[src/rtl/mux2_rr_arbiter.sv]
`default_nettype none
// ============================================================================
//  Module      : mux2_rr_arbiter (plus helper mux2)
//  Description : Two-requester round-robin arbiter that time-shares one Mux2
//                datapath between two valid/ready streams. The grant is held
//                for the whole of a multi-beat packet (closed by *_last), and
//                a single-entry output register gives 1-cycle latency at full
//                1-beat/cycle throughput.
//  Ports       : clk, rst                  - clock, synchronous active-high reset
//                in1_valid/last/data/ready - requester 1 stream
//                in2_valid/last/data/ready - requester 2 stream
//                out_valid/last/src/data   - registered output beat
//                out_ready                 - downstream accept
//                cnt1, cnt2                - saturating accepted-beat counters
//                                            (only with MUX2_ARB_STATS_EN)
//  Options     : MUX2_ARB_STATS_EN - adds STAT_W and the cnt1/cnt2 counters
//  Revision    : 1.0 - initial release
// ============================================================================

module mux2 #(
    parameter int WIDTH = 8
) (
    input  logic             sel,
    input  logic [WIDTH-1:0] a,
    input  logic [WIDTH-1:0] b,
    output logic [WIDTH-1:0] y
);
    assign y = sel ? b : a;
endmodule

module mux2_rr_arbiter #(
    parameter int WIDTH = 8
`ifdef MUX2_ARB_STATS_EN
    ,
    parameter int STAT_W = 16
`endif
) (
    input  logic             clk,
    input  logic             rst,
    input  logic             in1_valid,
    input  logic             in1_last,
    input  logic [WIDTH-1:0] in1_data,
    output logic             in1_ready,
    input  logic             in2_valid,
    input  logic             in2_last,
    input  logic [WIDTH-1:0] in2_data,
    output logic             in2_ready,
    output logic             out_valid,
    output logic             out_last,
    output logic             out_src,
    output logic [WIDTH-1:0] out_data,
    input  logic             out_ready
`ifdef MUX2_ARB_STATS_EN
    ,
    output logic [STAT_W-1:0] cnt1,
    output logic [STAT_W-1:0] cnt2
`endif
);

    localparam logic [1:0] c_IDLE  = 2'd0;
    localparam logic [1:0] c_LOCK1 = 2'd1;
    localparam logic [1:0] c_LOCK2 = 2'd2;

    logic [1:0]       r_state;
    logic             r_ptr;      // 0: in1 wins the next tie, 1: in2 wins
    logic             r_out_valid;
    logic             r_out_last;
    logic             r_out_src;
    logic [WIDTH-1:0] r_out_data;

    logic             w_load;
    logic             w_grant;    // 0 = in1, 1 = in2
    logic             w_acc;
    logic             w_last;
    logic [WIDTH-1:0] w_mux_data;

    // The output register can take a new beat when empty or when its
    // current beat is leaving on this same edge (no bubble).
    assign w_load = !r_out_valid || out_ready;

    always_comb begin
        w_grant = r_ptr;
        case (r_state)
            c_LOCK1: w_grant = 1'b0;
            c_LOCK2: w_grant = 1'b1;
            default: begin
                if (in1_valid && (!in2_valid || !r_ptr)) begin
                    w_grant = 1'b0;
                end else if (in2_valid) begin
                    w_grant = 1'b1;
                end else begin
                    w_grant = r_ptr;
                end
            end
        endcase
    end

    assign in1_ready = !rst && w_load && !w_grant && in1_valid;
    assign in2_ready = !rst && w_load &&  w_grant && in2_valid;
    assign w_acc     = in1_ready || in2_ready;
    assign w_last    = w_grant ? in2_last : in1_last;

    mux2 #(
        .WIDTH (WIDTH)
    ) u_mux2 (
        .sel (w_grant),
        .a   (in1_data),
        .b   (in2_data),
        .y   (w_mux_data)
    );

    always_ff @(posedge clk) begin
        if (rst) begin
            r_state     <= c_IDLE;
            r_ptr       <= 1'b0;
            r_out_valid <= 1'b0;
            r_out_last  <= 1'b0;
            r_out_src   <= 1'b0;
            r_out_data  <= '0;
        end else begin
            if (w_load) begin
                r_out_valid <= w_acc;
            end
            if (w_acc) begin
                r_out_data <= w_mux_data;
                r_out_last <= w_last;
                r_out_src  <= w_grant;
                if (w_last) begin
                    // Packet closed: hand the next tie to the other source.
                    r_state <= c_IDLE;
                    r_ptr   <= ~w_grant;
                end else begin
                    r_state <= w_grant ? c_LOCK2 : c_LOCK1;
                end
            end
        end
    end

    assign out_valid = r_out_valid;
    assign out_last  = r_out_last;
    assign out_src   = r_out_src;
    assign out_data  = r_out_data;

`ifdef MUX2_ARB_STATS_EN
    logic [STAT_W-1:0] r_cnt1;
    logic [STAT_W-1:0] r_cnt2;

    always_ff @(posedge clk) begin
        if (rst) begin
            r_cnt1 <= '0;
            r_cnt2 <= '0;
        end else begin
            if (in1_ready && (r_cnt1 != {STAT_W{1'b1}})) begin
                r_cnt1 <= r_cnt1 + 1'b1;
            end
            if (in2_ready && (r_cnt2 != {STAT_W{1'b1}})) begin
                r_cnt2 <= r_cnt2 + 1'b1;
            end
        end
    end

    assign cnt1 = r_cnt1;
    assign cnt2 = r_cnt2;
`endif

endmodule
`default_nettype wire
[config.mk]
export PLATFORM = asap7
export DESIGN_NAME = mux2_rr_arbiter
export DESIGN_NICKNAME = d
export VERILOG_FILES = /design/src/rtl/mux2_rr_arbiter.sv
export SDC_FILE = /design/constraint.sdc
export NUM_CORES = 1
export LEC_CHECK = 0
export ABC_CLOCK_PERIOD_IN_PS = 480
export BUFFER_PORTS_ARGS = -buffer_cell BUFx4_ASAP7_75t_R
export CORE_UTILIZATION = 53
export CORNER = TC
export CTS_CLUSTER_DIAMETER = 20
export DETAILED_ROUTE_END_ITERATION = 12
export MAX_ROUTING_LAYER = M5
export PLACE_DENSITY = 0.85
export SLEW_MARGIN = 0
export SYNTH_ARGS = -nofsm -noshare
export SYNTH_HDL_FRONTEND = slang
export SYNTH_SLANG_ARGS = --single-unit
[constraint.sdc]
# times in ps, capacitances in fF
create_clock -name clk -period 480 [get_ports clk]
set_input_delay 96 -clock clk [delete_from_list [all_inputs] [get_ports clk]]
set_output_delay 96 -clock clk [all_outputs]
set_load 0.5 [all_outputs]
==> results_dict.tcl, run 1 <==
set metrics [dict create \
    cts_resized 0 \
    min_path_type "register to register" \
    dp_cells 164 \
    netlist_top_cells_count "19 x INVx1, 14 x DFFHQNx1, 11 x AND2x2" \
    critical-path-max-stage-delay_ps 44 \
    wl_um 228 \
    slowest_stage "MAJx2" \
    wl_per_cell_um 1.357 \
    die_area_um2 45.28 \
    holdBufCountCts 0 \
    relSlewSlack 0.6729 \
    grt_max_degree 25 \
    viasPerCell 5.482 \
    worstRegToRegCells 5 \
    worstSetupEndpointType "output pin" \
    grt_usage 0.08651 \
    drive_gt1_frac 0.5149 \
    synthDistinctLibCells 20 \
    syn_to_final_growth_pct 35.66 \
    netlist_instances 100 \
    cts_max_level 1 \
    leakagePower_uw 0.01443 \
    synth_warnings 1 \
    ys_ff_latch 14 \
    cts_buffers 3 \
    cts_tree "done" \
    dp_hpwl_um 185.5 \
    cts_setup_buffers 0 \
    avgSynthCellArea_um2 0.1185 \
    crit_path_end "in2_ready" \
    fmax_mhz 2653 \
    tns_ps 0 \
    power_density_nw_per_um2 5509 \
    std_cell_rows 17 \
    fin_cells 168 \
    clockBufferDepth 2 \
    r2r_end "r_state[1]" \
    clkTransAtPathRegs_ps 26 \
    timing_hold_violations_final 0 \
    core_um2 21.56 \
    vdd_ir_drop_max_uv 2462 \
    grt_pass1_wl_um 377 \
    ys_seq_area_frac 0.3444 \
    drtPass1Iterations 2 \
    clock_latency_ps 43 \
    cts_root_buffer "BUFx2" \
    maxCapViolCount 0 \
    path_depth 7 \
    cp_cell_sequence "BUFx4 -> INVx2 -> MAJx2 -> MAJx2 -> OR3x1 -> INVx1 -> BUFx4" \
    cp.arrival_ps 281 \
    netlist_area_um2 11.85 \
    grt_pass1_vias 934 \
    clkSinkCount 14 \
    grt_overflow 0 \
    yosysMostFrequentCell "INVx1" \
    cp-startpoint "in2_valid" \
    die_h_um 6.729 \
    num_io_pins 36 \
    setup_viol 0 \
    reg2reg_slack_ps 223 \
    cp_max_fo 13 \
    die_x_um 6.729 \
    status "complete, no violations" \
    timing.final.crit_share 0.7852 \
    tightest_slew_ps 104.7 \
    cp_data_required_time_ps 384 \
    start_kind "primary input" \
    start_util 0.5497 \
    holdCritStartpoint "out_last" \
    critical_path_class "primary input to output pin" \
    drc 0 \
    numPortBuffers 35 \
    synth_area_leader_cell "DFFHQNx1" \
    synth_ff_type "DFFHQNx1" \
    rsz0062_at_grt "false" \
    holdWs_ps 59.82 \
    fin_nets 158 \
    gp_congestion 0.5042 \
    async_flop_share 0 \
    slew_viol_final 0 \
    drtIter0Drc 25 \
    critical_path_buf_inv_count 4 \
    drtAntennaViolNets 0 \
    synth_nets 123 \
    skew_ps 3.171 \
    cp_top_family "adder cells" \
    diodes 0 \
    synth_area_leaders "DFFHQNx1 34%, OA211x2 8.9%, AND2x2 8.1%" \
    synth_top_area_frac 0.3444 \
    period_minus_slack_ps 376.9 \
    worstReg2RegStart "r_state[0]" \
    vias 921 \
    fin_util 0.7458 \
]
through the flow:
step	power (uW)	instance area (um2)	worst slack, ps
final	88.59	16.08	103.1
after global routing	91.20	16.08	98.94
after CTS	89.07	16.08	103.9
after detailed placement	68.61	15.75	104.6
after global placement	68.28	15.75	106.7
after floorplan	59.63	11.85	153.6
sequential cells by signal (all words and copies together) (netlist names):
name       flops
out_valid      1
out_src        1
r_state        2
out_last       1
out_data       8
r_ptr          1
cell type report:
type / count / area [um2]
tap: 34 / 0.9914
sequential: 14 / 4.082
timing repair buffer: 35 / 3.572
fill: 113 / 5.482
clock buffer: 4 / 0.3353
inverter: 20 / 0.8894
multi-input combinational: 61 / 6.211
routing by layer:
layer	part of all wire	wire [um]	vias up	GRT usage
M3	0.43	98	55	0.1209
M6	0	0	0	-
M7	0	0	-	-
M4	0.096	22	26	0.02430
M1	-	-	391	-
M5	0.088	20	0	0.03881
M2	0.38	87	449	0.1434
worst min path at each step:
stage | slack, ps | cells after the start | to
floorplan | 58 | 1 | out_last
detailed placement | 61 | 1 | out_last
finish | 60 | 1 | out_last
global placement | 61 | 1 | out_last
global route | 61 | 1 | out_last
CTS | 60 | 1 | out_last
cells by family (layout without fill, tap and decap cells):
group	after synthesis	after routing	share of synthesized area
simple gates	29	29	0.2153
compound gates	28	28	0.2645
buf+inv	25	59	0.1316
flops	14	14	0.3444
fa+ha+maj	4	4	0.04428
placed cells by master, fill, tap and decap left out:
cell type,instances
AND2x2,11
AND3x1,1
AND4x1,1
AO211x2,1
AO21x1,10
AOI21x1,3
AOI221x1,1
BUFx2,3
BUFx4,35
BUFx4f,1
DFFHQNx1,14
INVx1,19
INVx2,1
MAJx2,4
NAND2x1,10
NOR2x1,3
OA211x2,9
OA21x2,3
OAI21x1,1
OR2x2,1
OR3x1,2
power by group:
group / leakage [uW] / internal [uW] / switching, uW / total (uW)
Clock: 0.000341 / 10.2 / 11.3 / 21.5
Sequential: 0.00315 / 38.1 / 2.05 / 40.1
Combinational: 0.0109 / 16.3 / 10.6 / 26.9
Power figures use the tool's default switching activity.
==> run 2: changes to the inputs <==
Settings changed: ABC_CLOCK_PERIOD_IN_PS 480 to 316, CORE_UTILIZATION 53 to 44, PLACE_DENSITY 0.85 to 0.76.
Clock period 480 ps to 316 ps, I/O delays scaled along.
==> run 2 against run 1 <==
Final cell count grew 1.2%; die area is 14% higher; global-route usage shrank 0.91 points; critical path depth down 2; critical path type is now register to output pin; combinational power grew 54%; via count down 0.76%; clock power rose by 21%; hold slack got worse by 19 ps; highest routed layer unchanged; register-to-register slack got worse by 170 ps; clock skew fell by 0.17 ps.
==> results_dict.tcl, run 2 (synthesized netlist as in run 1, its figures left out) <==
set metrics [dict create \
    cp_top_family "flip-flops" \
    grt_usage 0.07737 \
    viasPerCell 5.376 \
    cts_max_level 1 \
    period_minus_slack_ps 305.2 \
    grt_pass1_vias 931 \
    wl_m3_um 99 \
    timing_hold_violations_final 0 \
    status "complete, no violations" \
    cts_setup_buffers 0 \
    die_x_um 7.190 \
    grt_overflow 0 \
    die_h_um 7.190 \
    switchingPower_uw 35.49 \
    start_util 0.4755 \
    maxCapViolCount 0 \
    leakagePower_uw 0.01442 \
    fmax_mhz 3276 \
    layout_common_cells "35 x BUFx4, 19 x INVx1, 14 x DFFHQNx1, 11 x AND2x2" \
    path_common_cell "MAJx2" \
    tightest_slew_ps 108.3 \
    cts_buffers 3 \
    final_area_um2 16.11 \
    core_um2 24.93 \
    vias 914 \
    holdBufCountCts 0 \
    worstSetupEndpointType "output pin" \
    timing.final.crit_share 0.9660 \
    critical_path_class "register to output pin" \
    dr_wl_m4_um 20 \
    dp_hpwl_um 183.7 \
    drive_gt1_frac 0.5149 \
    clock_latency_ps 42 \
    cts_tree "done" \
    slew_viol_final 0 \
    fillCellCount 143 \
    cp_data_required_time_ps 253 \
    wl_per_cell_um 1.353 \
    combPwrFrac 0.323 \
    drtPass1Iterations 3 \
    drc 0 \
    gp_congestion 0.5346 \
    cp.arrival_ps 242 \
    clkSinkCount 14 \
    grt_pass1_wl_um 392 \
    pwr-share-clk 0.203 \
    critical-path-max-stage-delay_ps 66 \
    cts_resized 0 \
    setup_viol 0 \
    cp_max_fo 3 \
    critical_path_buf_inv_count 2 \
    grt_max_degree 25 \
    syn_to_final_growth_pct 35.91 \
    m2Wirelength_um 100 \
    vdd_ir_drop_max_uv 3718 \
    top_layer "M5" \
    drtAntennaViolNets 0 \
    cts_root_buffer "BUFx2" \
    std_cell_rows 18 \
    slowest_stage "DFFHQNx1" \
    placed_cell_area_um2 15.89 \
    clockBufferDepth 2 \
    wl_um 230 \
    netSwitchingFraction 0.2761 \
    rsz0062_at_grt "false" \
    clkTransAtPathRegs_ps 25 \
    power_density_nw_per_um2 7977 \
    relSlewSlack 0.6614 \
    p_seq_frac 0.474 \
    diodes 0 \
    numPortBuffers 35 \
    largest_reg_flops 8 \
    die_area_um2 51.70 \
    tns_ps 0 \
    start_kind "register" \
    final_common_cell "BUFx4" \
    num_io_pins 36 \
    skew_ps 3.006 \
    internal-power_uw 93.02 \
    fin_nets 159 \
    drtIter0Drc 16 \
    cp_cell_sequence "MAJx2 -> MAJx2 -> OR3x1 -> INVx1 -> BUFx4" \
    min_path_type "primary input to register" \
]
-- run 2: power groups by stage --
stage | clock network [uW] | logic [uW] | registers (uW)
finish | 26.1 | 41.5 | 60.9
global route | 28.3 | 43.6 | 61.2
CTS | 26.4 | 41.8 | 61.0
detailed placement | 0 | 41.6 | 63.1
global placement | 0 | 41.4 | 63.0
floorplan | 0 | 27.8 | 62.8
-- run 2: area by class of cell --
type / instances / area (um2) / area share
multi-input combinational: 61 / 6.211 / 0.3855
sequential: 14 / 4.082 / 0.2534
timing repair buffer: 36 / 3.660 / 0.2271
tap: 36 / 1.050 / 0.06516
inverter: 20 / 0.8894 / 0.05520
clock buffer: 3 / 0.2187 / 0.01357
-- run 2: worst paths after layout --
path	startpoint	to	slack, ps	cells past startpoint
worst min-delay path	rst	r_state[0]	41	2
worst max-delay path	r_ptr	in2_ready	11	5
worst min register to register	out_last	out_last	62	1
worst max register to register	r_state[0]	r_state[1]	57	5
-- run 2: layer usage --
layer | vias up | track usage
M1 | 392 | -
M2 | 448 | 0.1314
M3 | 58 | 0.1162
M4 | 16 | 0.02213
M5 | 0 | 0.02010
M6 | 0 | -
M7 | - | -
-- run 2: stage by stage --
step	std cells	util	setup slack, ps	hold slack (ps)	total power, uW
after global routing	170	0.6462	4.029	38.97	133.2
after floorplan	100	-	55.22	58.05	90.57
after CTS	170	0.6462	10.06	40.98	129.1
after global placement	167	0.6374	27.61	61.05	104.4
final	170	0.6462	10.76	41.23	128.5
after detailed placement	167	0.6374	26.36	61.04	104.7
==> run 3: changes to the inputs <==
Settings changed: BUFFER_PORTS_ARGS -buffer_cell BUFx4_ASAP7_75t_R to -buffer_cell BUFx2_ASAP7_75t_R, CELL_PAD_IN_SITES_DETAIL_PLACEMENT from default to 1, CELL_PAD_IN_SITES_GLOBAL_PLACEMENT from default to 2, CORE_UTILIZATION 44 to 26, PLACE_DENSITY 0.76 to default, PLACE_DENSITY_LB_ADDON from default to 0.1.
==> run 3 against run 2 <==
Register-to-register slack hardly changed; final cell count is 7.6% higher; count of clock-buffer cells in the layout is 1 higher; hold slack worse by 3.6 ps; setup slack worse by 0.17 ps; non-clock buffer count stayed put; critical path type unchanged.
==> results_dict.tcl, run 3 (synthesized netlist as in run 1, its figures left out) <==
set metrics [dict create \
    vdd_ir_drop_max_uv 1437 \
    holdBufCountCts 0 \
    rsz0062_at_grt "false" \
    leakagePower_uw 0.01249 \
    setup_viol 0 \
    cts_resized 0 \
    cp_data_required_time_ps 253 \
    worstRegToRegCells 5 \
    clkTransAtPathRegs_ps 28 \
    fmax_mhz 3274 \
    grt_pass1_wl_um 428 \
    wl_um 268 \
    grt_pass1_vias 962 \
    fin_cells 183 \
    die_area_um2 76.60 \
    viasPerCell 4.995 \
    period_minus_slack_ps 305.4 \
    cts_tree "done" \
    clock_latency_ps 44 \
    r2r_end "out_data[6]" \
    min_path_type "primary input to register" \
    num_io_pins 36 \
    dp_hpwl_um 207.2 \
    drtIter0Drc 3 \
    holdPathStages 2 \
    dr_wl_m4_um 20 \
    largest_reg_flops 8 \
    m2Wirelength_um 113 \
    timing.final.crit_share 0.9665 \
    clockBufferDepth 2 \
    diodes 0 \
    maxCapViolCount 0 \
    slew_viol_final 0 \
    cp_max_fo 4 \
    start_util 0.2732 \
    cp.arrival_ps 242 \
    drtPass1Iterations 4 \
    vias 914 \
    wl_per_cell_um 1.464 \
    die_x_um 8.752 \
    drtAntennaViolNets 0 \
    critical_path_class "register to output pin" \
    numPortBuffers 35 \
    hold_end "out_src" \
    cts_max_level 1 \
    tightest_slew_ps 107.7 \
    wl_m3_um 109 \
    worstSetupEndpointType "output pin" \
    cts_buffers 3 \
    holdCritStartpoint "rst" \
    final_common_cell "BUFx2" \
    tns_ps 0 \
    fin_nets 159 \
    std_cell_rows 24 \
    power_density_nw_per_um2 8416 \
    clkSinkCount 14 \
    reg2reg_slack_ps 56 \
    drive_gt1_frac 0.5185 \
    grt_usage 0.05872 \
    cts_setup_buffers 0 \
    dp_cells 179 \
    top_layer "M5" \
    layout_common_cells "38 x BUFx2, 19 x INVx1, 14 x DFFHQNx1, 11 x AND2x2" \
    timing_hold_violations_final 0 \
    worstReg2RegStart "r_state[0]" \
    status "complete, no violations" \
    skew_ps 4.031 \
    grt_max_degree 25 \
    cts_root_buffer "BUFx2" \
    syn_to_final_growth_pct 31.24 \
    die_h_um 8.752 \
    relSlewSlack 0.6635 \
    start_kind "register" \
    gp_congestion 0.5390 \
    drc 0 \
    grt_overflow 0 \
    core_um2 43.39 \
]
run 3: final cells by class:
class	count	area [um2]
fill	298	27.83
multi-input combinational	61	6.211
sequential	14	4.082
timing repair buffer	36	2.639
tap	48	1.400
inverter	20	0.8894
clock buffer	4	0.3353
run 3: worst max-delay path: stages (launching register included):
cell	delay, ps
DFFHQNx1	67
MAJx2	35
MAJx2	32
OR3x1	36
INVx1	11
BUFx2	18
run 3: routing by layer:
layer	global-route usage	vias up
M1	-	393
M2	0.09152	452
M3	0.08333	44
M4	0.02091	25
M5	0.02637	0
M6	-	0
M7	-	-
run 3: where the power goes:
group	leakage [uW]	internal, uW	switching (uW)
combinational	0.00901	20.1	16.4
sequential	0.00315	57.8	3.08
clock	0.000341	15.5	17.9
total	0.0125	93.5	37.4
run 3: worst max path at each step:
| stage | depth (start not counted) | slack, ps | endpoint | start |
|---|---|---|---|---|
| after detailed placement | 7 | 30 | in2_ready | in2_valid |
| after global routing | 5 | 1 | in2_ready | r_ptr |
| final | 5 | 11 | in2_ready | r_ptr |
| after floorplan | 6 | 55 | in2_ready | in2_valid |
| after CTS | 5 | 9 | in2_ready | r_ptr |
| after global placement | 7 | 31 | in2_ready | in2_valid |
run 3: per-stage QoR:
| stage | setup slack (ps) | area, um2 | util | hold WS, ps | total power [uW] |
|---|---|---|---|---|---|
| 2_1_floorplan | 55.22 | 11.85 | - | 58.05 | 90.57 |
| 3_3_place_gp | 31.15 | 15.22 | 0.3508 | 61.25 | 100.0 |
| 3_5_place_dp | 29.82 | 15.22 | 0.3508 | 62.41 | 100.3 |
| 4_1_cts | 9.218 | 15.56 | 0.3585 | 38.01 | 132.6 |
| 5_1_grt | 1.332 | 15.56 | 0.3585 | 36.49 | 136.2 |
| 6_report | 10.59 | 15.56 | 0.3585 | 37.61 | 130.9 |
